`src/rtl/hdmi_init_sequencer.sv`:
```
// Power-up / hot-plug register loader for the HDMI transmitter: walks a register
// table and issues one I2C write per entry, retrying NACKed writes.
module hdmi_init_sequencer #(
   parameter int         PWR_DELAY = 2500000,
   parameter int         NUM_REGS  = 31,
   parameter logic [7:0] DEV_ADDR  = 8'h72,
   parameter int         MAX_RETRY = 3,
   parameter int         RETRY_GAP = 250
) (
   input  logic        clock_25,
   input  logic        reset,
   input  logic        interrupt,
   output logic [5:0]  tbl_addr,
   input  logic [15:0] tbl_data,
   output logic        i2c_req,
   output logic [7:0]  i2c_dev_addr,
   output logic [7:0]  i2c_reg_addr,
   output logic [7:0]  i2c_wdata,
   input  logic        i2c_done,
   input  logic        i2c_nack,
   output logic        config_done,
   output logic        config_error,
   output logic [7:0]  pass_count
);

   localparam int CNT_MAX = (PWR_DELAY > RETRY_GAP) ? PWR_DELAY : RETRY_GAP;
   localparam int CNT_W   = $clog2(CNT_MAX + 1);
   localparam int RTY_W   = (MAX_RETRY < 1) ? 1 : $clog2(MAX_RETRY + 1);

   localparam logic [CNT_W-1:0] PWR_LAST    = CNT_W'(PWR_DELAY - 1);
   localparam logic [CNT_W-1:0] GAP_LAST    = CNT_W'(RETRY_GAP - 1);
   localparam logic [RTY_W-1:0] RETRY_LIMIT = RTY_W'(MAX_RETRY);
   localparam logic [5:0]       LAST_ENTRY  = 6'(NUM_REGS - 1);

   typedef enum logic [2:0] {
      PWR_WAIT,
      LOAD,
      REQ,
      GAP,
      NEXT,
      DONE,
      FAIL
   } state_t;

   state_t           state_reg,    state_next;
   logic [CNT_W-1:0] delay_reg,    delay_next;
   logic [RTY_W-1:0] retry_reg,    retry_next;
   logic [5:0]       tbl_addr_reg, tbl_addr_next;
   logic [7:0]       reg_addr_reg, reg_addr_next;
   logic [7:0]       wdata_reg,    wdata_next;
   logic             req_reg,      req_next;
   logic             done_reg,     done_next;
   logic             error_reg,    error_next;
   logic [7:0]       pass_reg,     pass_next;
   logic             pending_reg,  pending_next;
   logic             sync1_reg, sync2_reg, sync3_reg;
   logic             irq_edge;

   always_ff @(posedge clock_25 or negedge reset) begin
      if (!reset) begin
         state_reg    <= PWR_WAIT;
         delay_reg    <= '0;
         retry_reg    <= '0;
         tbl_addr_reg <= '0;
         reg_addr_reg <= '0;
         wdata_reg    <= '0;
         req_reg      <= 1'b0;
         done_reg     <= 1'b0;
         error_reg    <= 1'b0;
         pass_reg     <= '0;
         pending_reg  <= 1'b0;
         sync1_reg    <= 1'b0;
         sync2_reg    <= 1'b0;
         sync3_reg    <= 1'b0;
      end else begin
         state_reg    <= state_next;
         delay_reg    <= delay_next;
         retry_reg    <= retry_next;
         tbl_addr_reg <= tbl_addr_next;
         reg_addr_reg <= reg_addr_next;
         wdata_reg    <= wdata_next;
         req_reg      <= req_next;
         done_reg     <= done_next;
         error_reg    <= error_next;
         pass_reg     <= pass_next;
         pending_reg  <= pending_next;
         sync1_reg    <= interrupt;
         sync2_reg    <= sync1_reg;
         sync3_reg    <= sync2_reg;
      end
   end

   // sync3_reg only holds the previous synchronised level for edge detection
   assign irq_edge = sync2_reg & ~sync3_reg;

   always_comb begin
      state_next    = state_reg;
      delay_next    = delay_reg;
      retry_next    = retry_reg;
      tbl_addr_next = tbl_addr_reg;
      reg_addr_next = reg_addr_reg;
      wdata_next    = wdata_reg;
      req_next      = 1'b0;
      done_next     = done_reg;
      error_next    = error_reg;
      pass_next     = pass_reg;
      pending_next  = pending_reg | irq_edge;

      case (state_reg)
         PWR_WAIT: begin
            if (delay_reg == PWR_LAST) begin
               delay_next = '0;
               state_next = LOAD;
            end else begin
               delay_next = delay_reg + CNT_W'(1);
            end
         end
         LOAD: begin
            reg_addr_next = tbl_data[15:8];
            wdata_next    = tbl_data[7:0];
            retry_next    = '0;
            req_next      = 1'b1;
            state_next    = REQ;
         end
         // req is registered from the next state, so it is high exactly while in REQ
         REQ: begin
            req_next = 1'b1;
            if (i2c_done) begin
               req_next = 1'b0;
               if (!i2c_nack) begin
                  state_next = NEXT;
               end else if (retry_reg < RETRY_LIMIT) begin
                  retry_next = retry_reg + RTY_W'(1);
                  state_next = GAP;
               end else begin
                  error_next    = 1'b1;
                  done_next     = 1'b0;
                  tbl_addr_next = '0;
                  state_next    = FAIL;
               end
            end
         end
         GAP: begin
            if (delay_reg == GAP_LAST) begin
               delay_next = '0;
               req_next   = 1'b1;
               state_next = REQ;
            end else begin
               delay_next = delay_reg + CNT_W'(1);
            end
         end
         NEXT: begin
            if (tbl_addr_reg == LAST_ENTRY) begin
               tbl_addr_next = '0;
               done_next     = 1'b1;
               if (pass_reg != 8'hFF) begin
                  pass_next = pass_reg + 8'd1;
               end
               state_next = DONE;
            end else begin
               tbl_addr_next = tbl_addr_reg + 6'd1;
               state_next    = LOAD;
            end
         end
         DONE, FAIL: begin
            // an edge landing on the restart cycle is kept so it triggers another pass
            if (pending_reg) begin
               done_next     = 1'b0;
               error_next    = 1'b0;
               pending_next  = irq_edge;
               tbl_addr_next = '0;
               state_next    = LOAD;
            end
         end
         default: begin
            state_next = PWR_WAIT;
         end
      endcase
   end

   assign tbl_addr     = tbl_addr_reg;
   assign i2c_req      = req_reg;
   assign i2c_dev_addr = DEV_ADDR;
   assign i2c_reg_addr = reg_addr_reg;
   assign i2c_wdata    = wdata_reg;
   assign config_done  = done_reg;
   assign config_error = error_reg;
   assign pass_count   = pass_reg;

endmodule

```
`config.mk`:
```
export PLATFORM = asap7
export DESIGN_NAME = hdmi_init_sequencer
export DESIGN_NICKNAME = d
export VERILOG_FILES = /design/src/rtl/hdmi_init_sequencer.sv
export SDC_FILE = /design/constraint.sdc
export NUM_CORES = 1
export LEC_CHECK = 0
export ABC_AREA = 1
export CORE_AREA = 1 1 13.7 15.2
export CORNER = WC
export CTS_BUF_LIST = BUFx16f_ASAP7_75t_R
export CTS_CLUSTER_SIZE = 16
export DETAILED_ROUTE_END_ITERATION = 7
export DIE_AREA = 0 0 14.7 16.2
export DONT_BUFFER_PORTS = 1
export GPL_ROUTABILITY_DRIVEN = 0
export PLACE_DENSITY = 0.61
export SLEW_MARGIN = 20
export SYNTH_ARGS = -nofsm -noshare
export SYNTH_HDL_FRONTEND = slang
export SYNTH_SLANG_ARGS = --single-unit
```
`constraint.sdc`:
```
# times in ps, capacitances in fF
create_clock -name clock_25 -period 1083 [get_ports clock_25]
set_input_delay 162.45 -clock clock_25 [delete_from_list [all_inputs] [get_ports clock_25]]
set_output_delay 162.45 -clock clock_25 [all_outputs]
set_load 0.5 [all_outputs]
```
`asap7_excerpts/config.mk`:
```
# From asap7/config.mk (excerpt)
# A value set with ?= is a default, which the design's own settings replace.
export DONT_USE_CELLS          = *x1p*_ASAP7* *xp*_ASAP7*
export DONT_USE_CELLS          += SDF* ICG*
export IO_PLACER_H             ?= M4
export IO_PLACER_V             ?= M5
export MIN_ROUTING_LAYER       ?= M2
export MIN_CLK_ROUTING_LAYER   ?= M4
export MAX_ROUTING_LAYER       ?= M7
```
`asap7_excerpts/tech.lef`:
```
# From asap7/lef/asap7_tech_1x_201209.lef (excerpt)
LAYER M1
  TYPE ROUTING ;
  DIRECTION VERTICAL ;
  PITCH 0.036 ;
  WIDTH 0.018 ;
END M1
LAYER M2
  TYPE ROUTING ;
  DIRECTION HORIZONTAL ;
  WIDTH 0.018 ;
  PITCH 0.045 0.036 ;
END M2
LAYER M3
  TYPE ROUTING ;
  DIRECTION VERTICAL ;
  PITCH 0.036 ;
  WIDTH 0.018 ;
END M3
LAYER M4
  TYPE ROUTING ;
  DIRECTION HORIZONTAL ;
  PITCH 0.048 ;
  WIDTH 0.024 ;
END M4
LAYER M5
  TYPE ROUTING ;
  DIRECTION VERTICAL ;
  PITCH 0.048 ;
  WIDTH 0.024 ;
END M5
LAYER M6
  TYPE ROUTING ;
  DIRECTION HORIZONTAL ;
  PITCH 0.064 ;
  WIDTH 0.032 ;
END M6
LAYER M7
  TYPE ROUTING ;
  DIRECTION VERTICAL ;
  PITCH 0.064 ;
  WIDTH 0.032 ;
  TYPE ROUTING ;
  DIRECTION VERTICAL ;
END M7
# From asap7/lef/asap7sc7p5t_28_R_1x_220121a.lef (excerpt)
SITE asap7sc7p5t
  CLASS CORE ;
  SIZE 0.054 BY 0.270 ;
END asap7sc7p5t
```
`asap7_excerpts/setRC.tcl`:
```
# From asap7/setRC.tcl (excerpt)
# kohm/um and fF/um, for estimates until the routed wires are extracted.
set_layer_rc -layer M2 -resistance 4.62311E-02 -capacitance 1.84542E-01
set_layer_rc -layer M3 -resistance 3.63251E-02 -capacitance 1.53955E-01
set_layer_rc -layer M4 -resistance 2.03083E-02 -capacitance 1.89434E-01
set_layer_rc -layer M5 -resistance 1.93005E-02 -capacitance 1.71593E-01
set_layer_rc -layer M6 -resistance 1.18619E-02 -capacitance 1.76146E-01
set_layer_rc -layer M7 -resistance 1.25311E-02 -capacitance 1.47030E-01
set_wire_rc -signal -resistance 3.23151E-02 -capacitance 1.73323E-01
set_wire_rc -clock -resistance 5.13971E-02 -capacitance 1.44549E-01
```
`asap7_excerpts/cells.lib`:
```
/* An excerpt, not the whole library; the values are those that the flow read. Cells: for some kinds
   of gate, the type with the most total area after synthesis of the first run. It also covers part
   of the worst setup path after layout of the first run. Some of that path's arcs have their delay
   table, in full. All files have the units and conditions of the first. Everything else is left
   out. */
/* asap7/lib/NLDM/asap7sc7p5t_INVBUF_RVT_SS_nldm_220122.lib.gz */
library (asap7sc7p5t_INVBUF_RVT_SS_nldm_211120) {
  delay_model : table_lookup;
  capacitive_load_unit (1,ff);
  leakage_power_unit : "1pW";
  time_unit : "1ps";
  voltage_unit : "1V";
  nom_temperature : 100;
  nom_voltage : 0.63;
  operating_conditions (PVT_0P63V_100C) {
    process : 1;
    temperature : 100;
    voltage : 0.63;
  }
  lu_table_template (delay_template_7x7_x1) {
    variable_1 : input_net_transition;
    variable_2 : total_output_net_capacitance;
  }
  cell (BUFx2_ASAP7_75t_R) {
    area : 0.0729;
    pin (Y) {
      direction : output;
      function : "A";
      timing () {
        related_pin : "A";
        timing_sense : positive_unate;
        timing_type : combinational;
        cell_rise (delay_template_7x7_x1) {
          index_1 ("5, 10, 20, 40, 80, 160, 320");
          index_2 ("1.44, 2.88, 5.76, 11.52, 23.04, 46.08, 92.16");
          values ( \
            "24.4071, 29.7048, 39.3654, 58.0474, 95.0163, 168.819, 316.285", \
            "26.3042, 31.6256, 41.1868, 59.9505, 96.839, 170.67, 318.201", \
            "29.897, 35.1704, 44.8399, 63.53, 100.531, 174.337, 321.807", \
            "36.702, 41.9959, 51.6744, 70.2806, 107.291, 181.112, 328.579", \
            "46.8935, 52.3365, 62.1418, 80.8792, 117.768, 191.583, 339.081", \
            "60.9308, 66.7068, 76.5867, 95.437, 132.318, 205.994, 353.48", \
            "79.8397, 86.3696, 96.8407, 115.442, 152.355, 226.391, 373.977" \
          );
        }
      }
    }
    pin (A) {
      direction : input;
      capacitance : 0.5065;
      rise_capacitance : 0.5065;
      fall_capacitance : 0.506375;
    }
  }
  cell (INVx1_ASAP7_75t_R) {
    area : 0.04374;
    leakage_power () {
      value : 707.158;
    }
    pin (Y) {
      direction : output;
      function : "!A";
    }
    pin (A) {
      direction : input;
      capacitance : 0.578766;
      rise_capacitance : 0.578766;
      fall_capacitance : 0.578112;
    }
  }
}
/* asap7/lib/NLDM/asap7sc7p5t_SEQ_RVT_SS_nldm_220123.lib */
library (asap7sc7p5t_SEQ_RVT_SS_nldm_220123) {
  lu_table_template (delay_template_7x7) {
    variable_1 : input_net_transition;
    variable_2 : total_output_net_capacitance;
  }
  cell (DFFASRHQNx1_ASAP7_75t_R) {
    area : 0.37908;
    leakage_power () {
      value : 4004.39;
    }
    pin (QN) {
      direction : output;
      function : "IQN";
      timing () {
        related_pin : "CLK";
        timing_sense : non_unate;
        timing_type : rising_edge;
        cell_fall (delay_template_7x7) {
          index_1 ("5, 10, 20, 40, 80, 160, 320");
          index_2 ("0.72, 1.44, 2.88, 5.76, 11.52, 23.04, 46.08");
          values ( \
            "80.3453, 89.6984, 103.894, 124.444, 157.11, 215.258, 327.35", \
            "82.1774, 91.5516, 105.75, 126.286, 158.988, 217.08, 329.112", \
            "85.879, 95.2297, 109.433, 129.978, 162.66, 220.817, 332.963", \
            "92.7843, 102.134, 116.347, 136.878, 169.595, 227.733, 339.94", \
            "103.8, 113.186, 127.4, 147.952, 180.674, 238.76, 350.848", \
            "119.48, 128.851, 143.06, 163.615, 196.357, 254.443, 366.515", \
            "141.763, 151.05, 165.217, 185.76, 218.484, 276.574, 388.898" \
          );
        }
      }
    }
    pin (CLK) {
      direction : input;
      capacitance : 0.433982;
      rise_capacitance : 0.433982;
      fall_capacitance : 0.433396;
    }
    pin (D) {
      direction : input;
      capacitance : 0.527811;
      rise_capacitance : 0.527811;
      fall_capacitance : 0.521693;
    }
    pin (RESETN) {
      direction : input;
      capacitance : 0.704025;
      rise_capacitance : 0.704025;
      fall_capacitance : 0.701066;
    }
    pin (SETN) {
      direction : input;
      capacitance : 1.02641;
      rise_capacitance : 1.02641;
      fall_capacitance : 1.0259;
    }
    ff (IQN,IQNN) {
      clear : "!SETN";
      clocked_on : "CLK";
      next_state : "!D";
      preset : "!RESETN";
    }
  }
}
/* asap7/lib/NLDM/asap7sc7p5t_SIMPLE_RVT_SS_nldm_211120.lib.gz */
library (asap7sc7p5t_SIMPLE_RVT_SS_nldm_211120) {
  lu_table_template (delay_template_7x7_x1) {
    variable_1 : input_net_transition;
    variable_2 : total_output_net_capacitance;
  }
  cell (AND3x1_ASAP7_75t_R) {
    area : 0.08748;
    pin (Y) {
      direction : output;
      function : "(A * B * C)";
      timing () {
        related_pin : "A";
        timing_sense : positive_unate;
        timing_type : combinational;
        cell_rise (delay_template_7x7_x1) {
          index_1 ("5, 10, 20, 40, 80, 160, 320");
          index_2 ("0.72, 1.44, 2.88, 5.76, 11.52, 23.04, 46.08");
          values ( \
            "32.363, 38.2503, 48.4639, 67.4339, 104.471, 178.087, 325.214", \
            "33.5846, 39.4372, 49.68, 68.6199, 105.639, 179.299, 326.463", \
            "36.3848, 42.2546, 52.4902, 71.4648, 108.483, 182.143, 329.266", \
            "42.2451, 48.0964, 58.3239, 77.2968, 114.34, 188.013, 335.146", \
            "51.2541, 57.2655, 67.7861, 86.8712, 123.962, 197.656, 344.785", \
            "64.2065, 70.3738, 81.1003, 100.238, 137.65, 211.459, 358.514", \
            "83.2078, 89.9313, 100.73, 120.083, 157.588, 231.931, 379.383" \
          );
        }
      }
    }
    pin (A) {
      direction : input;
      capacitance : 0.548668;
      rise_capacitance : 0.547046;
      fall_capacitance : 0.548668;
    }
    pin (B) {
      direction : input;
      capacitance : 0.511133;
      rise_capacitance : 0.511133;
      fall_capacitance : 0.501984;
    }
    pin (C) {
      direction : input;
      capacitance : 0.510343;
      rise_capacitance : 0.510343;
      fall_capacitance : 0.499426;
    }
  }
  cell (NAND2x1_ASAP7_75t_R) {
    area : 0.08748;
    leakage_power () {
      value : 1019.9;
    }
    pin (Y) {
      direction : output;
      function : "(!A) + (!B)";
    }
    pin (A) {
      direction : input;
      capacitance : 0.924899;
      rise_capacitance : 0.924899;
      fall_capacitance : 0.89242;
    }
    pin (B) {
      direction : input;
      capacitance : 0.924444;
      rise_capacitance : 0.924352;
      fall_capacitance : 0.924444;
    }
  }
  cell (NOR2x1_ASAP7_75t_R) {
    area : 0.08748;
    leakage_power () {
      value : 1352.53;
    }
    pin (Y) {
      direction : output;
      function : "(!A * !B)";
    }
    pin (A) {
      direction : input;
      capacitance : 0.940205;
      rise_capacitance : 0.913092;
      fall_capacitance : 0.940205;
    }
    pin (B) {
      direction : input;
      capacitance : 0.955654;
      rise_capacitance : 0.955654;
      fall_capacitance : 0.953931;
    }
  }
  cell (XOR2x2_ASAP7_75t_R) {
    area : 0.16038;
    leakage_power () {
      value : 3291.53;
    }
    pin (Y) {
      direction : output;
      function : "(A * !B) + (!A * B)";
    }
    pin (A) {
      direction : input;
      capacitance : 0.847255;
      rise_capacitance : 0.783507;
      fall_capacitance : 0.847255;
    }
    pin (B) {
      direction : input;
      capacitance : 0.901156;
      rise_capacitance : 0.901156;
      fall_capacitance : 0.893152;
    }
  }
}
```
* Use of the excerpt's cells after synthesis of the first run
** Instances and area
- DFFASRHQNx1 :: count 64, area of all instances 24.261 µm²
- NOR2x1 :: count 63, area of all instances 5.511 µm²
- NAND2x1 :: count 60, area of all instances 5.249 µm²
- XOR2x2 :: count 22, area of all instances 3.528 µm²
- INVx1 :: count 62, area of all instances 2.712 µm²
- BUFx2 :: count 10, area of all instances 0.729 µm²
- AND3x1 :: count 8, area of all instances 0.700 µm²
- types not in the excerpt (28) :: count 140, area of all instances 16.184 µm²
- total :: count 429, area of all instances 58.874 µm²

* Slew, load and delay along the final worst setup path of the first run
Loads are pin plus wire capacitance. Wire resistance can move a delay away from a plain table lookup.
** Start of the path
- Path type :: register to register
- Clock arrival at the launching flip-flop :: 63.6 ps
** Arc by arc
- DFFASRHQNx1 :: timing arc CLK to QN, edge in and out rise to fall, wire delay to the input 0.0 ps, input transition 14.4 ps, output load 5.92 fF, arc delay 128.6 ps, output arrival 192.2 ps
- INVx1 :: timing arc A to Y, edge in and out fall to rise, wire delay to the input 0.3 ps, input transition 90.3 ps, output load 1.83 fF, arc delay 41.5 ps, output arrival 234.0 ps
- AND3x1 :: timing arc A to Y, edge in and out rise to rise, wire delay to the input 0.1 ps, input transition 50.9 ps, output load 14.74 fF, arc delay 135.2 ps, output arrival 369.3 ps
- BUFx2 :: timing arc A to Y, edge in and out rise to rise, wire delay to the input 3.0 ps, input transition 227.6 ps, output load 15.41 fF, arc delay 115.3 ps, output arrival 487.5 ps
- AO21x1 :: timing arc B to Y, edge in and out rise to rise, wire delay to the input 2.8 ps, input transition 122.5 ps, output load 0.61 fF, arc delay 43.6 ps, output arrival 533.9 ps
- AO21x1 :: timing arc B to Y, edge in and out rise to rise, wire delay to the input 0.0 ps, input transition 18.4 ps, output load 0.66 fF, arc delay 24.0 ps, output arrival 558.0 ps
** End of the path
- Arrival :: 558.0 ps
- Required time :: 1116.7 ps
- Path slack :: 558.7 ps

==> results.sh, run 1 <==
export IMPL_dr_pass1_iters=2
export IMPL_final_hold_violation_count=0
export IMPL_cts_tree="done"
export IMPL_max_slew_margin_rel_pct=28.82
export IMPL_yosysSeqAreaShare_pct=41.21
export IMPL_groute_usage_overall_pct=5.130
export IMPL_die_area_um2=238.1
export IMPL_fmax_ghz=1.907
export IMPL_start_util_pct=33.19
export IMPL_cap_violations=0
export IMPL_finalNetCount=512
export IMPL_critPathKind="reg2reg"
export IMPL_design_core_area_um2=177.4
export IMPL_wire_per_inst_um=1.578
export IMPL_drt_initial_drc_count=50
export IMPL_p_comb_share_pct=37.1
export IMPL_clkSinkCount=64
export IMPL_netlist_instances=429
export IMPL_grt_remaining_overflow=0
export IMPL_switching_share_pct=38.46
export IMPL_cp_slowest_cell="AND3x1"
export IMPL_finalSetupViolCount=0
export IMPL_ys_ff_latch=64
export IMPL_yosys_most_used_dff="DFFASRHQNx1"
export IMPL_syn_area_per_cell_um2=0.1372
export IMPL_drc=0
export IMPL_power_switching_mw=0.09057
export IMPL_layout_min_cycle_time_ps=524.3
export IMPL_critPathTopFamily="buffers and inverters"
export IMPL_required_ps=1117
export IMPL_cts_setup_buffers=0
export IMPL_max_stage_delay_ps=135
export IMPL_startpoint_type="register"
export IMPL_min_period_over_period_pct=48.41
export IMPL_rsz0062_at_grt="false"
export IMPL_synthTopCellsByArea="DFFASRHQNx1 41%, NOR2x1 9.4%, NAND2x1 8.9%"
export IMPL_ctsHoldBuffers=0
export IMPL_p_per_area_nw_per_um2=3536
export IMPL_tightest_slew_ps=227.8
export IMPL_ys_types=35
export IMPL_ys_top_cells_by_count="64 x DFFASRHQNx1, 63 x NOR2x1, 62 x INVx1"
export IMPL_drive_gt1_share_pct=17.34
export IMPL_crit_path_max_fanout=19
export IMPL_synth_area_leader_cell="DFFASRHQNx1"
export IMPL_cts_resized=0
export IMPL_synth_most_common_cell="DFFASRHQNx1"
export IMPL_vias_per_cell=5.633
export IMPL_fin_hold_ws_ps=65.53
export IMPL_setup_tns_ps=0
export IMPL_ys_async_sr_fraction_pct=100.0
export IMPL_routed_wl_um=947
export IMPL_synth_top_cell_area_share_pct=41.21
export IMPL_leakage_nw=644.1
export IMPL_instances_no_fill=600
export IMPL_ioPinCount=62
export IMPL_portBuffers=0
export IMPL_n_antenna_cell=0
export IMPL_clk_latency_ps=66
export IMPL_largest_reg_flops=22
export IMPL_cp_end_kind="register"
export IMPL_clockBufferDepth=2
export IMPL_dieHeight_um=16.20
export IMPL_areaGrowthSynthToFinish_pct=13.13
export IMPL_postRouteAntennaNets=0
export IMPL_yosys_warnings=1
export IMPL_clkPwrFrac_pct=31.1
export IMPL_clkTransAtPathRegs_ps=15
export IMPL_htree_levels=3
export IMPL_fillers=874
export IMPL_root_buffer="BUFx16f"
export IMPL_sequentialPowerShare_pct=31.8
export IMPL_detailed_place_hpwl_um=740
export IMPL_rows=52
export IMPL_syn_cell_area_um2=58.87
export IMPL_die_w_um=14.70
export IMPL_min_path_type="in2async"
export IMPL_crit_buf_inv=2
export IMPL_cp_cell_sequence="INVx1 > AND3x1 > BUFx2 > AO21x1 > AO21x1"
export IMPL_grt_pass1_wl_um=1584
export IMPL_grt_pass1_vias=3334
export IMPL_cp_arrival_ps=558
export IMPL_intPower_mw=0.1443
export IMPL_vias=3380
export IMPL_fin_util_pct=37.54
export IMPL_grt_max_degree=65
export IMPL_numCtsBuffers=9
export IMPL_vdd_ir_drop_max_uv=1586
export IMPL_fin_skew_ps=5.192
export IMPL_place_inst=584
export IMPL_crit_top_cell="AO21x1"
export IMPL_status="finished, final reports clean"
export IMPL_maxSlewViolCount=0
[cell usage in the layout, fill, tap and decap left out, drive strengths merged]
cell       netlist  final
AND2             9      9
AND3             8      8
AND4             2      2
AO21            26     26
AO22             1      1
AOI21           12     12
BUF             20     10
DFFASRHQN       64     64
INV             71     78
NAND2           66     66
NAND3           12     12
NOR2            71     71
NOR3             6      6
OA21             7      7
OA22             1      1
OAI21           20     20
OR2              2      2
OR3              3      3
OR4              1      1
TIEHI            1     68
TIELO            1      4
XNOR2            3      3
XOR2            22     22
[layer usage]
layer / wire length, µm / global-route usage, %
M2: 364 / 11.03
M3: 472 / 10.26
M4: 81 / 2.358
M5: 28 / 1.466
M6: 0 / 0
M7: 0 / 0
[cell families after synthesis]
group	synth area share, %
flip-flops	41.21
other	0.1486
AND/OR/NAND/NOR	31.08
buffers and inverters	8.816
XOR/XNOR	6.835
AO/OA/AOI/OAI	11.91
[cell type report]
| class | instances | area [µm²] | share of cell area (%) |
|---|---|---|---|
| clock buffer | 9 | 2.887 | 4.335 |
| clock inverter | 7 | 0.5686 | 0.8538 |
| tie | 72 | 3.149 | 4.729 |
| inverter | 71 | 3.295 | 4.947 |
| timing repair buffer | 1 | 0.07290 | 0.1095 |
| multi-input combinational | 272 | 29.34 | 44.05 |
| sequential | 64 | 24.26 | 36.43 |
| tap | 104 | 3.033 | 4.553 |
[stage by stage]
stage	setup WS [ps]	power [mW]	area (µm²)
floorplan	676.0	0.1624	61.94
global placement	566.0	0.1628	63.15
detailed placement	556.0	0.1640	63.15
CTS	556.0	0.2379	66.60
global route	534.2	0.2460	66.60
finish	558.7	0.2355	66.60
[power by group through the flow]
| stage | clock network (mW) | logic [mW] | registers (mW) |
|---|---|---|---|
| floorplan | 0 | 0.0891 | 0.0733 |
| global placement | 0 | 0.0871 | 0.0756 |
| detailed placement | 0 | 0.0884 | 0.0757 |
| CTS | 0.0743 | 0.0885 | 0.0751 |
| global route | 0.0764 | 0.0936 | 0.0760 |
| finish | 0.0731 | 0.0874 | 0.0750 |
[worst paths after layout]
kind | start | endpoint | slack, ps | cells after the start
max | state_reg[0] | i2c_req | 559 | 5
min reg2reg | sync1_reg | sync2_reg | 69 | 1
max in group asynchronous | reset | state_reg[0] | 982 | 0
min | reset | tbl_addr[4] | 66 | 0
min in group clock_25 | sync1_reg | sync2_reg | 69 | 1
max reg2reg | state_reg[0] | i2c_req | 559 | 5
No activity file was read; power rests on OpenSTA's default activity.
==> run 2: changes to the inputs <==
==> constraint.sdc (replaced) <==
# times in ps, capacitances in fF
create_clock -name clock_25 -period 520 [get_ports clock_25]
set_input_delay 78 -clock clock_25 [delete_from_list [all_inputs] [get_ports clock_25]]
set_output_delay 78 -clock clock_25 [all_outputs]
set_load 0.5 [all_outputs]
==> run 2 against run 1 <==
- power grew 110%
- sequential power grew 110%
- clock power grew 110%
- first-iteration DRC count grew 44%
- count of clock-buffer cells in the layout is the same
- sequential cell count is the same
- worst hold slack lost 50 ps
- die area is the same
- critical path depth grew 4
- critical path type unchanged
- largest power group unchanged
==> results.sh, run 2 (synthesis gave the netlist of run 1 again) <==
export IMPL_wire_per_inst_um=1.580
export IMPL_min_delay_start="interrupt"
export IMPL_postRouteAntennaNets=0
export IMPL_min_period_over_period_pct=89.54
export IMPL_finalNetCount=517
export IMPL_setup_tns_ps=0
export IMPL_cp_end_kind="register"
export IMPL_fmax_ghz=2.148
export IMPL_portBuffers=0
export IMPL_dr_pass1_iters=3
export IMPL_drive_gt1_share_pct=18.16
export IMPL_vdd_ir_drop_max_uv=2517
export IMPL_die_w_um=14.70
export IMPL_rsz0062_at_grt="false"
export IMPL_startpoint_type="register"
export IMPL_clkSinkCount=64
export IMPL_clockBufferDepth=2
export IMPL_maxSlewViolCount=0
export IMPL_p_comb_share_pct=37.8
export IMPL_drt_initial_drc_count=72
export IMPL_p_per_area_nw_per_um2=7376
export IMPL_crit_start="state_reg[2]"
export IMPL_final_hold_violation_count=0
export IMPL_critPathKind="reg2reg"
export IMPL_finalSetupViolCount=0
export IMPL_htree_levels=3
export IMPL_numCtsBuffers=9
export IMPL_root_buffer="BUFx16f"
export IMPL_cap_violations=0
export IMPL_clkTransAtPathRegs_ps=15
export IMPL_cts_tree="done"
export IMPL_design_core_area_um2=177.4
export IMPL_leakage_nw=654.1
export IMPL_grt_max_degree=65
export IMPL_tightest_slew_ps=158.0
export IMPL_layout_min_cycle_time_ps=465.6
export IMPL_largest_reg_flops=22
export IMPL_ioPinCount=62
export IMPL_vias_per_cell=5.661
export IMPL_vias=3425
export IMPL_switching_share_pct=38.72
export IMPL_place_inst=587
export IMPL_die_area_um2=238.1
export IMPL_routed_wl_um=956
export IMPL_rows=52
export IMPL_power_switching_mw=0.1916
export IMPL_final_cell_mix="68 x TIEHIx1, 64 x DFFASRHQNx1, 63 x NOR2x1"
export IMPL_groute_usage_overall_pct=5.144
export IMPL_status="finished, final reports clean"
export IMPL_min_path_type="in2reg"
export IMPL_drc=0
export IMPL_r2r_start="state_reg[2]"
export IMPL_clkPwrFrac_pct=30.7
export IMPL_dieHeight_um=16.20
export IMPL_intPower_mw=0.3026
export IMPL_required_ps=552
export IMPL_cp_arrival_ps=498
export IMPL_instances_no_fill=605
export IMPL_crit_path_max_fanout=9
export IMPL_grt_pass1_vias=3339
export IMPL_detailed_place_hpwl_um=740
export IMPL_layout_commonest_cell="TIEHIx1"
export IMPL_start_util_pct=33.19
export IMPL_clk_latency_ps=66
export IMPL_sequentialPowerShare_pct=31.4
export IMPL_grt_pass1_wl_um=1582
export IMPL_grt_remaining_overflow=0
export IMPL_fin_skew_ps=5.337
export IMPL_cts_setup_buffers=0
export IMPL_n_antenna_cell=0
export IMPL_areaGrowthSynthToFinish_pct=13.94
export IMPL_max_slew_margin_rel_pct=50.62
run 2: cell type report:
class | instances | area [µm²]
Tie cell | 72 | 3.149
Fill cell | 834 | 110.3
Clock inverter | 7 | 0.5686
Timing Repair Buffer | 6 | 0.5540
Clock buffer | 9 | 2.887
Inverter | 71 | 3.295
Sequential cell | 64 | 24.26
Tap cell | 104 | 3.033
Multi-Input combinational cell | 272 | 29.34
run 2: critical path, stage by stage, from the launching register on:
cell,delay (ps)
DFFASRHQNx1,124
INVx3,29
NOR2x2,25
NAND2x2,41
NAND2x2,50
BUFx2,61
NAND3x2,29
NOR2x1,22
OA21x2,34
NOR2x1,15
run 2: path summary, 6_finish.rpt:
path,endpoint,slack (ps),depth (start not counted)
max in group asynchronous,delay_reg[13],445,1
setup reg to reg,delay_reg[12],54,9
hold / removal,sync1_reg,15,1
hold reg to reg,sync2_reg,69,1
setup / recovery,delay_reg[12],54,9
min in group asynchronous,tbl_addr[3],29,1
run 2: stage by stage:
stage	area (µm²)	power, mW	utilization [%]	hold WS (ps)	setup slack [ps]
detailed placement	63.38	0.3434	35.72	51.82	54.01
global route	67.08	0.5175	37.81	11.68	34.27
global placement	63.38	0.3410	35.72	51.33	63.46
CTS	67.08	0.5006	37.81	13.82	50.71
floorplan	61.94	0.3377	-	49.75	113.0
finish	67.08	0.4948	37.81	15.29	54.38
run 2: timing repair:
action,in CTS,in global routing
hold buffers,2,0
hold endpoints to repair,65,0
setup endpoints to repair,0,0
run 2: power by group through the flow:
stage          sequential, mW  combinational (mW)  clock [mW]
2_1_floorplan           0.153               0.185           0
3_3_place_gp            0.156               0.185           0
3_5_place_dp            0.157               0.186           0
4_1_cts                 0.156               0.190       0.155
5_1_grt                 0.158               0.201       0.159
6_report                0.156               0.187       0.152
run 2: layer usage:
metal / vias to the layer above / share of wire (%) / GRT usage [%] / routed length [µm]
M7: - / 0 / 0 / 0
M3: 125 / 49 / 10.07 / 471
M2: 1908 / 39 / 11.37 / 374
M6: 0 / 0 / 0 / 0
M1: 1360 / - / - / -
M4: 32 / 8.4 / 2.274 / 80
M5: 0 / 3.1 / 1.518 / 30
